<file path="config.mk">
export PLATFORM = ihp-sg13g2
export DESIGN_NAME = p4_router_page_allocator
export DESIGN_NICKNAME = d
export VERILOG_FILES = /design/src/rtl/p4_router_pkg.sv /design/src/rtl/p4_router_page_free_list.sv /design/src/rtl/p4_router_page_allocator.sv
export SDC_FILE = /design/constraint.sdc
export NUM_CORES = 1
export LEC_CHECK = 0
export BUFFER_PORTS_ARGS = -buffer_cell sg13g2_buf_2
export CAP_MARGIN = 15
export CORE_MARGIN = 20
export CORE_UTILIZATION = 56
export DETAILED_ROUTE_END_ITERATION = 6
export GPL_TIMING_DRIVEN = 0
export PLACE_DENSITY_LB_ADDON = 0.3
export SYNTH_ARGS = -nofsm -noshare
export SYNTH_HDL_FRONTEND = slang
export SYNTH_SLANG_ARGS = --single-unit
</file>
<file path="constraint.sdc">
create_clock -name clk -period 1.6 [get_ports clk]
set_clock_uncertainty 0.05 [all_clocks]
set_input_delay 0.16 -clock clk [delete_from_list [all_inputs] [get_ports clk]]
set_output_delay 0.16 -clock clk [all_outputs]
set_load 0.03 [all_outputs]
</file>
<file path="src/rtl/p4_router_pkg.sv">
// Shared types and constants for the P4 router datapath blocks.
package p4_router_pkg;

    localparam int NUM_QUEUES_PER_EGR_PORT = 4;
    localparam int PAGE_PTR_MAX_W          = 16;

    typedef enum logic {
        INIT,
        RUN
    } page_alloc_fsm_t;

    // Malloc response handed to the enqueue path; page_ptr is sized for the largest buffer.
    typedef struct packed {
        logic                      approved;
        logic [PAGE_PTR_MAX_W-1:0] page_ptr;
    } malloc_rsp_t;

endpackage

</file>
<file path="src/rtl/p4_router_page_free_list.sv">
// Circular free-page list: RAM of page ids with read/write pointers and an occupancy count.
module p4_router_page_free_list #(
    parameter int DEPTH = 16,
    parameter int PTR_W = $clog2(DEPTH)
) (
    input  logic             clk,
    input  logic             sreset,
    input  logic             push,
    input  logic [PTR_W-1:0] push_data,
    input  logic             pop,
    output logic [PTR_W-1:0] pop_data,
    output logic [PTR_W:0]   count
);

    logic [PTR_W-1:0] mem [DEPTH];
    logic [PTR_W-1:0] rd_ptr;
    logic [PTR_W-1:0] wr_ptr;

    // The caller never pops empty or pushes full, so rd/wr never address the same live entry.
    always_ff @(posedge clk) begin
        if (push) begin
            mem[wr_ptr] <= push_data;
        end
        if (pop) begin
            pop_data <= mem[rd_ptr];
        end
    end

    always_ff @(posedge clk) begin
        if (sreset) begin
            rd_ptr <= '0;
            wr_ptr <= '0;
            count  <= '0;
        end else begin
            if (push) begin
                wr_ptr <= wr_ptr + 1'b1;
            end
            if (pop) begin
                rd_ptr <= rd_ptr + 1'b1;
            end
            case ({push, pop})
                2'b10:   count <= count + 1'b1;
                2'b01:   count <= count - 1'b1;
                default: count <= count;
            endcase
        end
    end

endmodule

</file>
<file path="src/rtl/p4_router_page_allocator.sv">
// Free-page manager for the packet buffer: loads the free list after reset, grants pages
// against a per-queue quota and reclaims pages returned by the dequeue path.
module p4_router_page_allocator
    import p4_router_pkg::*;
#(
    parameter int NUM_PAGES           = 16,
    parameter int NUM_EGR_PORTS       = 2,
    parameter int NUM_QUEUES          = NUM_EGR_PORTS * NUM_QUEUES_PER_EGR_PORT,
    parameter int MAX_PAGES_PER_QUEUE = NUM_PAGES,
    localparam int NUM_PAGES_LOG      = $clog2(NUM_PAGES),
    localparam int NUM_QUEUES_LOG     = $clog2(NUM_QUEUES)
) (
    input  logic                      clk,
    input  logic                      sreset,
    input  logic                      malloc_req,
    input  logic [NUM_QUEUES_LOG-1:0] malloc_queue,
    output logic                      malloc_rsp_valid,
    output logic                      malloc_approved,
    output logic [NUM_PAGES_LOG-1:0]  malloc_page_ptr,
    input  logic                      free_valid,
    input  logic [NUM_QUEUES_LOG-1:0] free_queue,
    input  logic [NUM_PAGES_LOG-1:0]  free_page_ptr,
    output logic                      init_done,
    output logic [NUM_PAGES_LOG:0]    free_page_count,
    output logic                      err_overflow,
    output logic                      err_underflow
);

    localparam logic [NUM_PAGES_LOG:0]   FULL_COUNT = (NUM_PAGES_LOG+1)'(NUM_PAGES);
    localparam logic [NUM_PAGES_LOG:0]   QUOTA      = (NUM_PAGES_LOG+1)'(MAX_PAGES_PER_QUEUE);
    localparam logic [NUM_PAGES_LOG-1:0] LAST_PAGE  = NUM_PAGES_LOG'(NUM_PAGES-1);

    page_alloc_fsm_t            state_q, state_d;
    logic [NUM_PAGES_LOG-1:0]   init_idx_q;
    logic [NUM_PAGES_LOG:0]     queue_pages_q [NUM_QUEUES];
    logic [NUM_QUEUES-1:0]      q_inc, q_dec;
    logic                       list_push, list_pop;
    logic [NUM_PAGES_LOG-1:0]   list_push_data, list_pop_data;
    logic                       grant, free_accept, set_overflow, set_underflow;
    logic                       rsp_valid_q, approved_q, overflow_q, underflow_q;

    // All decisions use pre-cycle count and quota, so a same-cycle free never feeds a malloc.
    always_comb begin
        state_d        = state_q;
        list_push      = 1'b0;
        list_push_data = '0;
        list_pop       = 1'b0;
        grant          = 1'b0;
        free_accept    = 1'b0;
        set_overflow   = 1'b0;
        set_underflow  = 1'b0;
        case (state_q)
            INIT: begin
                list_push      = 1'b1;
                list_push_data = init_idx_q;
                if (init_idx_q == LAST_PAGE) begin
                    state_d = RUN;
                end
            end
            RUN: begin
                grant          = malloc_req && (free_page_count != '0)
                                 && (queue_pages_q[malloc_queue] < QUOTA);
                set_overflow   = free_valid && (free_page_count == FULL_COUNT);
                set_underflow  = free_valid && (queue_pages_q[free_queue] == '0);
                free_accept    = free_valid && !set_overflow && !set_underflow;
                list_pop       = grant;
                list_push      = free_accept;
                list_push_data = free_page_ptr;
            end
            default: state_d = INIT;
        endcase
    end

    always_ff @(posedge clk) begin
        if (sreset) begin
            state_q     <= INIT;
            init_idx_q  <= '0;
            rsp_valid_q <= 1'b0;
            approved_q  <= 1'b0;
            overflow_q  <= 1'b0;
            underflow_q <= 1'b0;
        end else begin
            state_q <= state_d;
            if (state_q == INIT) begin
                init_idx_q <= init_idx_q + 1'b1;
            end
            rsp_valid_q <= malloc_req;
            approved_q  <= grant;
            overflow_q  <= overflow_q | set_overflow;
            underflow_q <= underflow_q | set_underflow;
        end
    end

    // A grant and an accepted free on the same queue cancel out.
    always_comb begin
        for (int q = 0; q < NUM_QUEUES; q++) begin
            q_inc[q] = grant && (malloc_queue == NUM_QUEUES_LOG'(q));
            q_dec[q] = free_accept && (free_queue == NUM_QUEUES_LOG'(q));
        end
    end

    always_ff @(posedge clk) begin
        for (int q = 0; q < NUM_QUEUES; q++) begin
            if (sreset) begin
                queue_pages_q[q] <= '0;
            end else if (q_inc[q] && !q_dec[q]) begin
                queue_pages_q[q] <= queue_pages_q[q] + 1'b1;
            end else if (q_dec[q] && !q_inc[q]) begin
                queue_pages_q[q] <= queue_pages_q[q] - 1'b1;
            end
        end
    end

    p4_router_page_free_list #(
        .DEPTH (NUM_PAGES),
        .PTR_W (NUM_PAGES_LOG)
    ) u_free_list (
        .clk       (clk),
        .sreset    (sreset),
        .push      (list_push),
        .push_data (list_push_data),
        .pop       (list_pop),
        .pop_data  (list_pop_data),
        .count     (free_page_count)
    );

    assign malloc_rsp_valid = rsp_valid_q;
    assign malloc_approved  = approved_q;
    assign malloc_page_ptr  = approved_q ? list_pop_data : '0;
    assign init_done        = (state_q == RUN);
    assign err_overflow     = overflow_q;
    assign err_underflow    = underflow_q;

endmodule

</file>
After elaboration in Yosys (flattened, before gate mapping) --
Memory sizes are Yosys's and may differ from the RTL's. A register that Yosys moved wholly into a read port is not among the register bits. Cells that the tools add are included.
Word-level totals: register bits after elaboration 22, bits in writable memories 104, input bits 14, output and inout bits 14, word-level logic and storage cells 217, memories kept 2
Memory list:
- u_free_list.mem | words 16, bits a word 4, read ports 1, clocked after memory_dff 1, wr ports 1, RTL line p4_router_page_free_list.sv:15 | logic [PTR_W-1:0] mem [DEPTH];
- queue_pages_q | words 8, bits a word 5, read ports 10, clocked after memory_dff 0, wr ports 8, RTL line p4_router_page_allocator.sv:35 | logic [NUM_PAGES_LOG:0] queue_pages_q [NUM_QUEUES];
Operators by class: add/subtract/negate cells 21, magnitude comparators 1, equality and inequality tests 18, mux-type cells 86, bitwise logic cells 19, reductions and logical operators 61
Operator list (count):
- 2-to-1 mux 5 bit | 16
- 2-to-1 mux 1 bit | 66
- adder 5 x 1 -> 5 bit, second input constant | 9
- subtractor 5 x 1 -> 5 bit, second input constant | 9
- logical AND 1 bit | 38
- equality test 3 bit, second input constant | 8
- zero test 1 bit | 18
- OR 1 bit | 18
- adder 4 x 1 -> 4 bit, second input constant | 3
- equality test 3 x 2 -> 1 bit, second input constant | 4
- case mux 5 bit (2 select lines) | 1
- case mux 4 bit (2 select lines) | 1
- equality test 3 x 1 -> 1 bit, second input constant | 2
- zero test 3 bit | 2
- equality test 5 bit, second input constant | 1
- zero test 5 bit | 1
- less-than comparator 5 bit, second input constant | 1
- nonzero test 5 bit | 1
- equality test 4 bit, second input constant | 1
- 2-to-1 mux 4 bit | 1
- equality test 2 x 1 -> 1 bit, second input constant | 1
- equality test 2 bit, second input constant | 1
- case mux 1 bit (2 select lines) | 1
- nonzero test 2 bit | 1
- inverter 1 bit | 1

Depth between registers and ports, before layout --
Gate-level depths: netlist of run 1.
depth after elaboration 14, depth in mapped cells 13, mapped depth without buffers 7

Modules after synthesis --
From an unflattened synthesis of run 1, not the netlist that was laid out.
Second synthesis, totals: cells, all modules 746, area total of the unflattened synthesis 13600.2 µm²
Modules (own cells, without submodules):
- p4_router_page_free_list | instances 1, cells an instance 296, area each 7119.6 µm², seq. area each 3968.1 µm²
- p4_router_page_allocator | instances 1, cells an instance 450, area each 6480.7 µm², seq. area each 2400.5 µm²

Least setup slack after synthesis of run 1 --
Ideal clock, no wire load.
kind flip-flop to flip-flop, start register u_free_list.count[0], end memory u_free_list.mem[12][0] (netlist name), library setup time 122 ps, arrival 1499 ps, data required time 1428 ps, path slack -71 ps, stages on the path, launching flop included 13, buffers on the path 5, period minus slack after synthesis 1671 ps, path through dfrbpq_1 buf_8 nor4_2 a21oi_1 nand2b_1 a21o_1 buf_8 nand3_1 buf_4 buf_16 and4_2 buf_8 mux2_1
Between the ends: longest elaborated chain between the ends 8
Ends and longest elaborated chain:
- start: declaration | RTL line p4_router_page_free_list.sv:12 | output logic [PTR_W:0] count
- start signal: assignment | RTL line p4_router_page_free_list.sv:42 | 2'b10: count <= count + 1'b1;
- start signal: assignment | RTL line p4_router_page_free_list.sv:43 | 2'b01: count <= count - 1'b1;
- start signal: assignment | RTL line p4_router_page_free_list.sv:44 | default: count <= count;
- equality test 5 bit | RTL line p4_router_page_allocator.sv:63 | set_overflow = free_valid && (free_page_count == FULL_COUNT);
- logical AND 1 bit | RTL line p4_router_page_allocator.sv:63
- zero test 1 bit | RTL line p4_router_page_allocator.sv:65 | free_accept = free_valid && !set_overflow && !set_underflow;
- logical AND 1 bit (2 in a row) | RTL line p4_router_page_allocator.sv:65
- case mux 1 bit (2 select lines) | RTL line p4_router_page_allocator.sv:52 | case (state_q)
- 2-to-1 mux 1 bit | RTL line p4_router_page_free_list.sv:21 | if (push) begin
- 2-to-1 mux 1 bit (not written as such) | RTL line p4_router_page_free_list.sv:22 | mem[wr_ptr] <= push_data;
- end: declaration | RTL line p4_router_page_free_list.sv:15
Every way passes these cells.

==> results of run 1 <==
flip-flops by register name, summed over array words and instances, names as in the netlist, 4 cells and up:
signal                count
u_free_list.rd_ptr        4
u_free_list.wr_ptr        4
u_free_list.count         5
init_idx_q                4
u_free_list.mem          64
u_free_list.pop_data      4
queue_pages_q            40
cell usage in the layout, fill, tap and decap left out, drive strengths merged:
| cell type | n |
|---|---|
| buf | 309 |
| tiehi | 130 |
| dfrbpq | 130 |
| mux2 | 96 |
| nor2 | 57 |
| a21oi | 37 |
| inv | 36 |
| nand3 | 29 |
| nand4 | 27 |
| nor3 | 26 |
| o21ai | 22 |
| mux4 | 22 |
| nor4 | 22 |
| nor2b | 19 |
| and2 | 18 |
| nand2 | 17 |
| a22oi | 16 |
| or3 | 14 |
| a21o | 13 |
| or4 | 13 |
| nand2b | 7 |
| and3 | 7 |
| a221oi | 6 |
| xnor2 | 6 |
| xor2 | 5 |
| and4 | 5 |
| or2 | 4 |
| nand3b | 4 |
| dlygate4sd3 | 1 |
what timing repair did:
action / CTS / global route
setup buffers: 109 / 70
hold endpoints to repair: 1 / 0
setup endpoints to repair: 128 / 128
pin swaps: 61 / 81
hold buffers: 1 / 0
resized for setup: 96 / 65
Yosys cell counts (all sizes together), types with 14 or more instances:
master,instances,area share
dfrbpq,130,0.46
mux2,96,0.13
buf,83,0.067
nor2,57,0.030
a21oi,37,0.025
inv,34,0.014
nand3,29,0.019
nand4,27,0.021
nor3,26,0.018
mux4,22,0.060
nor4,22,0.022
o21ai,22,0.014
nor2b,19,0.013
and2,18,0.012
nand2,17,0.0089
a22oi,16,0.012
or3,14,0.013
cell families (layout without fill, tap and decap cells):
logic type      Yosys count  in the layout  synth area share
flops                   130            130            0.4586
compound gates           94             94           0.06973
buf+inv                 117            346           0.08101
other cells               1            130         0.0005226
simple gates            269            269            0.1928
xor+xnor                 11             11           0.01150
mux                     118            118            0.1858
area by class of cell:
type / count / area [sq um] / share of cell area
Multi-Input combinational cell: 492 / 6726 / 0.3640
Buffer: 58 / 616.9 / 0.03339
Sequential cell: 130 / 6410 / 0.3469
Timing Repair Buffer: 201 / 2061 / 0.1115
Inverter: 34 / 190.5 / 0.01031
Tie cell: 130 / 943.5 / 0.05106
Clock inverter: 2 / 10.89 / 0.0005892
Clock buffer: 51 / 1519 / 0.08219
stage by stage:
step	utilization	worst slack, ns	std cells	setup TNS (ns)	instance area, sq um
floorplan	-	-0.04532	869	-2.160	14830
global placement	0.6333	-0.2201	891	-16.87	15030
detailed placement	0.6425	-0.5887	921	-53.16	15250
CTS	0.7473	-0.1965	1043	-11.42	17740
global route	0.7786	-0.2617	1098	-23.17	18480
finish	0.7786	-0.1903	1098	-15.70	18480
worst max path at each step:
| stage | startpoint | to | slack [ns] |
|---|---|---|---|
| after detailed placement | queue_pages_q[1][0] | u_free_list.mem[14][1] | -0.59 |
| after CTS | queue_pages_q[2][0] | u_free_list.mem[5][1] | -0.20 |
| final | init_done | queue_pages_q[2][4] | -0.19 |
| after global routing | u_free_list.count[2] | u_free_list.mem[5][0] | -0.26 |
| after floorplan | queue_pages_q[2][1] | u_free_list.mem[7][0] | -0.05 |
| after global placement | queue_pages_q[1][0] | u_free_list.mem[6][1] | -0.22 |
power by group through the flow:
stage | Clock [uW] | Sequential (uW) | Combinational, uW
after floorplan | 0 | 4690 | 352
after global placement | 0 | 4700 | 456
after detailed placement | 0 | 4700 | 477
after CTS | 4220 | 4670 | 508
after global routing | 4400 | 4690 | 596
final | 4220 | 4680 | 550
worst max-delay path: cells and delay by family, from the launching register on:
family / cells / cell delay, ns
flops: 1 / 0.21
buf+inv: 7 / 0.63
compound gates: 3 / 0.36
simple gates: 3 / 0.39
layer usage:
metal / vias up / GRT usage
Metal1: 3373 / -
Metal2: 3327 / 0.2452
Metal3: 398 / 0.1591
Metal4: 2 / 0.003527
Metal5: - / 0
==> implementation parameters, run 1 <==
Parameter                              Value

Critical path
  Largest stage delay on the critical path ... between 0.2 and 0.25 ns
  Most used cell along the critical path ... buf_8
  Startpoint kind of the worst setup timing path ... flip-flop
  Category of the worst setup path capture point ... flip-flop
  Endpoint required time on the critical path ... 1.78 ns
  Critical Path, Cell by Cell ... buf_16 -> and2_1 -> o21ai_1 -> buf_2 -> buf_8 -> buf_8 -> nor3_2 -> buf_2 -> buf_8 -> buf_8 -> nand4_1 -> o21ai_1 -> a221oi_1
  Arrival time reported for the critical path endpoint ... roughly 2 ns
  Crit path kind ... flip-flop to flip-flop
  Flop2flop setup slack ... -0.19 ns
  Worst reg2reg path depth ... 13
  Slowest cell on the critical path ... dfrbpq_2
  Crit Reg-Reg Startpoint ... init_done
  Critical Path Fanout Max ... 5
  FF-to-FF End ... queue_pages_q[2][4]

GRT
  All-layer global routing usage ... 0.09950
  First-pass GRT wire length ... around 45 mm
  Largest net degree at the start of global routing ... 17
  Overflow left after global routing ... 0
  Initial antenna violation count ... 0
  Number of global-route vias before repair ... ~6600

Clock tree
  Clk sinks ... 130
  Clock Path Buffers ... 3
  Clock latency on the worst-skew pair ... ~0.37 ns
  Clock root buffer ... buf_8
  CTS tree ... built
  Number of buffers created by CTS ... 49
  Clock-pin slew of the registers on the worst-case setup and hold paths ... approximately 0.03 ns
  H-tree levels ... 5

Floorplan
  Die Outline Area ... about 39000 sq um
  # IOs ... 28
  Floorplan die height ... 197.5 um
  Horiz. Die Dim ... around 200 um
  Cell row count ... 40
  Area of the core ... 23730 sq um
  Initial cell density of the core ... 0.5852
  Tapcell count ... 0

Drt
  Remaining antenna violation count after routing ... 0
  Routed length on Metal3 ... approximately 14 mm
  Routed Metal4 length ... 2.339 mm
  Top sig layer ... Metal5
  Routed Metal2 length ... around 16 mm
  Number of DRC markers after the initial detailed-route iteration ... 537
  Number of remaining DRC errors ... 0
  Routed via count divided by cell count ... about 6.5
  Total iterations of the first detailed-routing run ... 4
  Wire length reported by the detailed router ... 31.92 mm
  Wire length per cell after detailed routing ... 29.07 um
  Overall via count from detail_route ... between 7000 and 8000

Cells and area
  Synthesis-to-layout area growth ... 33.05%
  Number of fill cells ... 824
  Number of nets in the layout ... about 1100
  Antenna diodes ... 0
  Fraction of layout instances using a drive strength above 1 ... 0.2204

Power and ir drop
  Share of total power in combinational logic ... 0.058
  Overall power ... between 9000 and 10000 uW
  Part of the power in registers ... 0.495
  Worst ir drop on vdd ... 13.50 mV
  Leak pwr ... between 0.4 and 0.5 uW
  Net Switching ... 1612 uW
  Sw frac ... 0.1706
  Power density over the cells ... about 500 nW/um^2
  Part of the power in the clock network ... 0.447
  Cell Int Power ... 7837 uW

Job
  Max cap viols ... 0

Synth
  Number of synthesized register bits ... 130
  Synthesized area per cell ... between 15 and 20 sq um
  Seq/Total Area, Yosys ... 0.4586
  Cell count after synthesis ... 740
  Number of unique standard cell types used by synthesis ... 42
  Netlist area before placement ... 13890 sq um
  Synth Flop Type ... dfrbpq_1
  Yosys Warn Count ... 1

Timing
  Total count of max-transition violations in the final report ... 0
  Final hold viol count ... 0
  Minimum period implied by the final worst setup slack ... approximately 1.8 ns
  Hold slack final ... between 0.1 and 0.15 ns
  Setup repair after global routing missed its margin ... true
  Peak Freq ... 0.5586 GHz
  Actual transition at the worst max-transition pin ... around 0.37 ns
  Post-route worst setup slack ... -0.1903 ns
  Final critical-path share of the clock period ... 1.119
  Normalized max-slew margin ... 0.8515
  Number of max-fanout violations in the final report ... 1
  Setup-failing EPs final ... ~120

Worst hold path
  Source of the worst hold timing path ... free_valid
  Worst hold path class ... primary input to flip-flop
  Worst Hold Depth ... 4
  Sink of the worst hold path ... err_underflow

Place
  Number of buffer cells added on primary ports ... 22
  Global placer's final weighted congestion ... between 0.4 and 0.5
  Detail Placement HPWL ... 18.80 mm

Run status
  Result of the run ... finished with violations
  Failing checks ... fanout limit, setup timing
Power figures use the tool's default switching activity.
==> inputs of run 2 (changes only) <==
Settings changed: PLACE_DENSITY set to 0.82, PLACE_DENSITY_LB_ADDON 0.3 to not set.
==> implementation parameters, run 2 (synthesis results as in run 1) <==
Parameter                              Value

Cells and area
  Synthesis-to-layout area growth ... 31.21%
  Commonest non-fill, non-tap cell in the layout ... tiehi
  Core occupancy in the finished layout ... 0.7678 (-0.01078)
  Leading cell types in the layout, fill and taps excluded ... 130 x tiehi, 128 x buf_1, 108 x dfrbpq_1
  Biggest register ... u_free_list.mem
  Number of fill cells ... 802 (-2.7%)
  Max reg flops ... 64 (unchanged)
  Antenna diodes ... 0 (unchanged)
  Largest registers ... u_free_list.mem x64, queue_pages_q x40, u_free_list.count x5
  Number of nets in the layout ... 1079 (-2.8%)
  Fraction of layout instances using a drive strength above 1 ... 0.2249 (+0.004529)

Drt
  Total iterations of the first detailed-routing run ... 5 (+1)
  Number of remaining DRC errors ... 0 (unchanged)
  Wire length reported by the detailed router ... 33.57 mm (+5.2%)
  Number of DRC markers after the initial detailed-route iteration ... 711 (+32%)
  Remaining antenna violation count after routing ... 0 (unchanged)
  Overall via count from detail_route ... 7257 (+2.2%)
  Routed via count divided by cell count ... 6.801 (+5.2%)
  Wire length per cell after detailed routing ... 31.46 um (+8.2%)

Critical path
  Flop2flop setup slack ... -0.24 ns (-0.05 ns)
  Arrival time reported for the critical path endpoint ... 2.03 ns (+0.06 ns)
  Crit path kind ... flip-flop to flip-flop
  Category of the worst setup path capture point ... flip-flop
  Startpoint kind of the worst setup timing path ... flip-flop
  Critical Path Fanout Max ... 7 (+2)
  Worst reg2reg path depth ... 11 (-2)
  Endpoint required time on the critical path ... 1.79 ns (about the same)

Timing
  Total count of max-transition violations in the final report ... 0 (unchanged)
  Post-route worst setup slack ... -0.2377 ns (-0.04741 ns)
  Hold slack final ... 0.05801 ns (-0.04381 ns)
  Final hold viol count ... 0 (unchanged)
  Peak Freq ... 0.5442 GHz (-2.6%)
  Setup-failing EPs final ... 113 (-4.2%)
  Normalized max-slew margin ... 0.8792 (+0.02763)
  Setup repair after global routing missed its margin ... true
  Minimum period implied by the final worst setup slack ... 1.838 ns (+0.04741 ns)
  Final critical-path share of the clock period ... 1.149 (+0.02963)
  Number of max-fanout violations in the final report ... 1 (unchanged)
  Actual transition at the worst max-transition pin ... 0.3030 ns (-0.06929 ns)

Floorplan
  Die Outline Area ... 39000 sq um (unchanged)
  Area of the core ... 23730 sq um (unchanged)
  Floorplan die height ... 197.5 um (unchanged)
  Initial cell density of the core ... 0.5852 (unchanged)
  Cell row count ... 40 (unchanged)
  Horiz. Die Dim ... 197.5 um (unchanged)
  # IOs ... 28 (unchanged)
  Tapcell count ... 0 (unchanged)

Power and ir drop
  Power density over the cells ... 519.6 nW/um^2 (+1.6%)
  Part of the power in registers ... 0.495 (about the same)
  Share of total power in combinational logic ... 0.057 (about the same)
  Cell Int Power ... 7829 uW (-0.11%)
  Part of the power in the clock network ... 0.449 (+0.002)
  Net Switching ... 1638 uW (+1.6%)
  Leak pwr ... 0.5176 uW (+4.0%)
  Sw frac ... 0.1730 (+0.002415)
  Worst ir drop on vdd ... 5.706 mV (-58%)

GRT
  Metal3 layer usage reported by global route ... 0.1531 (-0.006008)
  Overflow left after global routing ... 0 (unchanged)
  First-pass GRT wire length ... 45.42 mm (+0.86%)
  Busiest layer in global routing ... Metal2
  Initial antenna violation count ... 0 (unchanged)
  Number of global-route vias before repair ... 6507 (-1.3%)
  All-layer global routing usage ... 0.1014 (+0.001947)
  Routing usage on Metal4 ... 0.008420 (+0.004892)
  Metal2 demand-to-capacity share in global routing ... 0.2569 (+0.01172)
  Largest net degree at the start of global routing ... 17 (unchanged)

Clock tree
  Clock latency on the worst-skew pair ... 0.38 ns (about the same)
  Clock root buffer ... buf_8
  H-tree levels ... 5 (unchanged)
  CTS tree ... built
  Clk sinks ... 130 (unchanged)
  Clock-pin slew of the registers on the worst-case setup and hold paths ... 0.03 ns (about the same)
  Number of buffers created by CTS ... 49 (unchanged)
  Clock Path Buffers ... 3 (unchanged)

Place
  Global placer's final weighted congestion ... 0.4769 (-4.2%)
  Number of buffer cells added on primary ports ... 22 (unchanged)
  Post-place setup slack ... -0.6060 ns (-0.01733 ns)
  Detail Placement HPWL ... 18.77 mm (-0.14%)

Job
  Max cap viols ... 0 (unchanged)

Run status
  Failing checks ... fanout limit, setup timing
  Result of the run ... finished with violations

Worst hold path
  Worst Hold Depth ... 4 (unchanged)
  Worst hold path class ... primary input to flip-flop
run 2: power by group through the flow:
stage | sequential (uW) | combinational [uW] | clock, uW
6_report | 4680 | 536 | 4250
5_1_grt | 4690 | 577 | 4430
4_1_cts | 4680 | 494 | 4230
3_5_place_dp | 4710 | 475 | 0
3_3_place_gp | 4700 | 453 | 0
2_1_floorplan | 4690 | 352 | 0
run 2: final timing paths:
check | startpoint | endpoint
setup / recovery | queue_pages_q[0][0] | u_free_list.mem[14][1]
hold / removal | free_valid | err_underflow
setup reg to reg | queue_pages_q[0][0] | u_free_list.mem[14][1]
hold reg to reg | err_overflow | err_overflow
run 2: critical path: stages, from the launching register on:
cell	delay, ns
dfrbpq_2	0.20
or3_1	0.19
nor4_2	0.20
or3_1	0.17
a21o_1	0.15
nand3_1	0.10
buf_4	0.12
buf_8	0.09
buf_16	0.08
nand3_1	0.05
buf_2	0.13
mux2_1	0.20
run 2: metal layers:
layer,wire (um),up-vias,share of wire
Metal2,16340,3397,0.49
Metal1,-,3310,-
Metal3,13220,527,0.39
Metal5,134,-,0.0040
Metal4,3874,23,0.12
run 2: repair_timing:
action	in CTS	in global routing
hold buffers	1	0
hold endpoints to repair	1	0
pin swaps	35	75
endpoints found under the setup margin	128	128
setup buffers	54	68
gates resized for setup	80	75
run 2: layout make-up:
class / instances / area (sq um) / area share
multi-input combinational: 492 / 6684 / 0.3668
sequential: 130 / 6408 / 0.3517
timing repair buffer: 169 / 1849 / 0.1015
clock buffer: 51 / 1519 / 0.08334
tie: 130 / 943.5 / 0.05178
buffer: 59 / 616.9 / 0.03385
inverter: 34 / 190.5 / 0.01046
clock inverter: 2 / 10.89 / 0.0005974
run 2: through the flow:
step	instance area, sq um	power [uW]	setup TNS, ns	instances
final	18220	9467	-15.73	1067
after global routing	18220	9701	-24.57	1067
after CTS	17580	9399	-14.20	1015
after detailed placement	15250	5182	-59.97	921
after global placement	15030	5151	-19.88	891
after floorplan	14830	5045	-2.160	869
==> inputs of run 3 (changes only) <==
Settings changed: SETUP_SLACK_MARGIN set to 0.3.
==> implementation parameters, run 3 (synthesis results as in run 1) <==
Parameter                              Value

Cells and area
  Antenna diodes ... 0 (unchanged)
  Core occupancy in the finished layout ... 0.7895 (+0.02164)
  Number of fill cells ... 725 (-9.6%)
  Biggest register ... u_free_list.mem
  Fraction of layout instances using a drive strength above 1 ... 0.2433 (+0.01834)
  Commonest non-fill, non-tap cell in the layout ... tiehi
  Final instance count without filler cells ... 1077 (+0.94%)
  Synthesis-to-layout area growth ... 34.91%
  Largest registers ... u_free_list.mem x64, queue_pages_q x40, u_free_list.count x5
  Final cell area excluding filler cells ... 18740 sq um (+2.8%)
  Number of nets in the layout ... 1088 (+0.83%)
  Max reg flops ... 64 (unchanged)
  Leading cell types in the layout, fill and taps excluded ... 130 x tiehi, 124 x dfrbpq_1, 108 x buf_1

Clock tree
  Clk sinks ... 130 (unchanged)
  Clock Path Buffers ... 3 (unchanged)
  Clock latency on the worst-skew pair ... 0.37 ns (about the same)
  Clock root buffer ... buf_8
  H-tree levels ... 5 (unchanged)
  Number of buffers created by CTS ... 49 (unchanged)
  Clock-pin slew of the registers on the worst-case setup and hold paths ... 0.03 ns (about the same)
  CTS tree ... built

Worst hold path
  Worst hold path class ... primary input to flip-flop
  Source of the worst hold timing path ... sreset

Timing
  Setup-failing EPs final ... 121 (+7.1%)
  Actual transition at the worst max-transition pin ... 0.3808 ns (+0.07787 ns)
  Normalized max-slew margin ... 0.8481 (-0.03106)
  Minimum period implied by the final worst setup slack ... 1.956 ns (+0.1183 ns)
  Peak Freq ... 0.5113 GHz (-6.0%)
  Setup repair after global routing missed its margin ... true
  Total count of max-transition violations in the final report ... 0 (unchanged)
  Final hold viol count ... 0 (unchanged)
  Final critical-path share of the clock period ... 1.222 (+0.07391)
  Post-route worst setup slack ... -0.3560 ns (-0.1183 ns)
  Number of max-fanout violations in the final report ... 1 (unchanged)

Floorplan
  Area of the core ... 23730 sq um (unchanged)
  Initial cell density of the core ... 0.5852 (unchanged)
  Horiz. Die Dim ... 197.5 um (unchanged)
  Floorplan die height ... 197.5 um (unchanged)
  # IOs ... 28 (unchanged)
  Die Outline Area ... 39000 sq um (unchanged)
  Tapcell count ... 0 (unchanged)
  Cell row count ... 40 (unchanged)

Critical path
  Crit path kind ... flip-flop to flip-flop
  Startpoint kind of the worst setup timing path ... flip-flop
  Category of the worst setup path capture point ... flip-flop
  Crit Reg-Reg Startpoint ... queue_pages_q[1][0]
  Start point of the critical path ... queue_pages_q[1][0]
  Critical Path Fanout Max ... 6 (-1)
  Endpoint required time on the critical path ... 1.77 ns (-0.02 ns)
  Arrival time reported for the critical path endpoint ... 2.12 ns (+0.09 ns)

Drt
  Wire length per cell after detailed routing ... 32.29 um (+2.6%)
  Total iterations of the first detailed-routing run ... 5 (unchanged)
  Routed via count divided by cell count ... 6.764 (-0.55%)
  Number of DRC markers after the initial detailed-route iteration ... 745 (+4.8%)
  Number of remaining DRC errors ... 0 (unchanged)
  Overall via count from detail_route ... 7285 (+0.39%)
  Remaining antenna violation count after routing ... 0 (unchanged)
  Wire length reported by the detailed router ... 34.77 mm (+3.6%)

Place
  Placed cell count ... 921 (unchanged)
  Detail Placement HPWL ... 19.21 mm (+2.3%)
  Global placer's final weighted congestion ... 0.4857 (+1.8%)
  Number of buffer cells added on primary ports ... 22 (unchanged)
  Dpl cell area ... 15390 sq um (+0.95%)
  Post-place setup slack ... -0.5986 ns (+0.007394 ns)

Power and ir drop
  Power density over the cells ... 505.9 nW/um^2 (-2.6%)
  Leak pwr ... 0.5109 uW (-1.3%)
  Worst ir drop on vdd ... 8.283 mV (+45%)
  Overall power ... 9479 uW (+0.12%)

GRT
  Initial antenna violation count ... 0 (unchanged)
  Overflow left after global routing ... 0 (unchanged)
  All-layer global routing usage ... 0.1051 (+0.003668)
  First-pass GRT wire length ... 47.15 mm (+3.8%)
  Largest net degree at the start of global routing ... 17 (unchanged)
  Number of global-route vias before repair ... 6707 (+3.1%)

Run status
  Failing checks ... fanout limit, setup timing
  Result of the run ... finished with violations

Job
  Max cap viols ... 0 (unchanged)
-- run 3: worst paths after layout --
path	slack, ns	endpoint	cells after the start
setup / recovery	-0.36	queue_pages_q[1][2]	16
hold / removal	0.08	queue_pages_q[7][0]	3
setup reg to reg	-0.36	queue_pages_q[1][2]	16
hold reg to reg	0.26	err_underflow	2
-- run 3: what timing repair did --
action / 4_1_cts / 5_1_grt
hold buffers: 1 / 0
gates resized for setup: 93 / 53
endpoints found under the hold margin: 1 / 0
cloned: 0 / 0
endpoints found under the setup margin: 130 / 128
pin swaps: 51 / 45
setup buffers: 65 / 36
-- run 3: critical path: stages, from the launching register on --
cell and delay [ns]:
dfrbpq_1 0.18, buf_8 0.08, buf_16 0.06, or3_2 0.08
nor4_2 0.04, or3_1 0.15, buf_2 0.08, a21o_1 0.14
buf_8 0.09, buf_1 0.09, buf_8 0.08, buf_8 0.08
nor4_2 0.17, buf_4 0.17, buf_8 0.08, nor3_2 0.03
nor4_2 0.15
-- run 3: where the power goes --
| group | switching [uW] | internal [uW] | total (uW) |
|---|---|---|---|
| clock network | 1250 | 2980 | 4230 |
| registers | 62.9 | 4620 | 4680 |
| logic | 317 | 254 | 571 |
-- run 3: stage by stage --
step | hold slack [ns] | setup TNS (ns)
6_report | 0.08367 | -28.81
5_1_grt | 0.05258 | -35.88
4_1_cts | 0.03229 | -23.00
3_5_place_dp | 0.2379 | -53.30
3_3_place_gp | 0.2239 | -17.28
2_1_floorplan | 0.2001 | -2.132
-- run 3: cell type report --
| cell class | count | area, sq um | share of cell area |
|---|---|---|---|
| timing repair buffer | 154 | 1887 | 0.1007 |
| clock inverter | 2 | 10.89 | 0.0005811 |
| inverter | 34 | 190.5 | 0.01017 |
| clock buffer | 52 | 1526 | 0.08144 |
| buffer | 83 | 1060 | 0.05656 |
| tie | 130 | 943.5 | 0.05036 |
| multi-input combinational | 492 | 6739 | 0.3597 |
| sequential | 130 | 6379 | 0.3405 |
-- run 3: per-layer routing --
metal | GRT usage | wire, um | part of all wire | vias up
Metal1 | - | - | - | 3325
Metal2 | 0.2718 | 17430 | 0.50 | 3454
Metal3 | 0.1597 | 14150 | 0.41 | 497
Metal5 | 0 | 49 | 0.0014 | -
Metal4 | 0.001707 | 3149 | 0.091 | 9
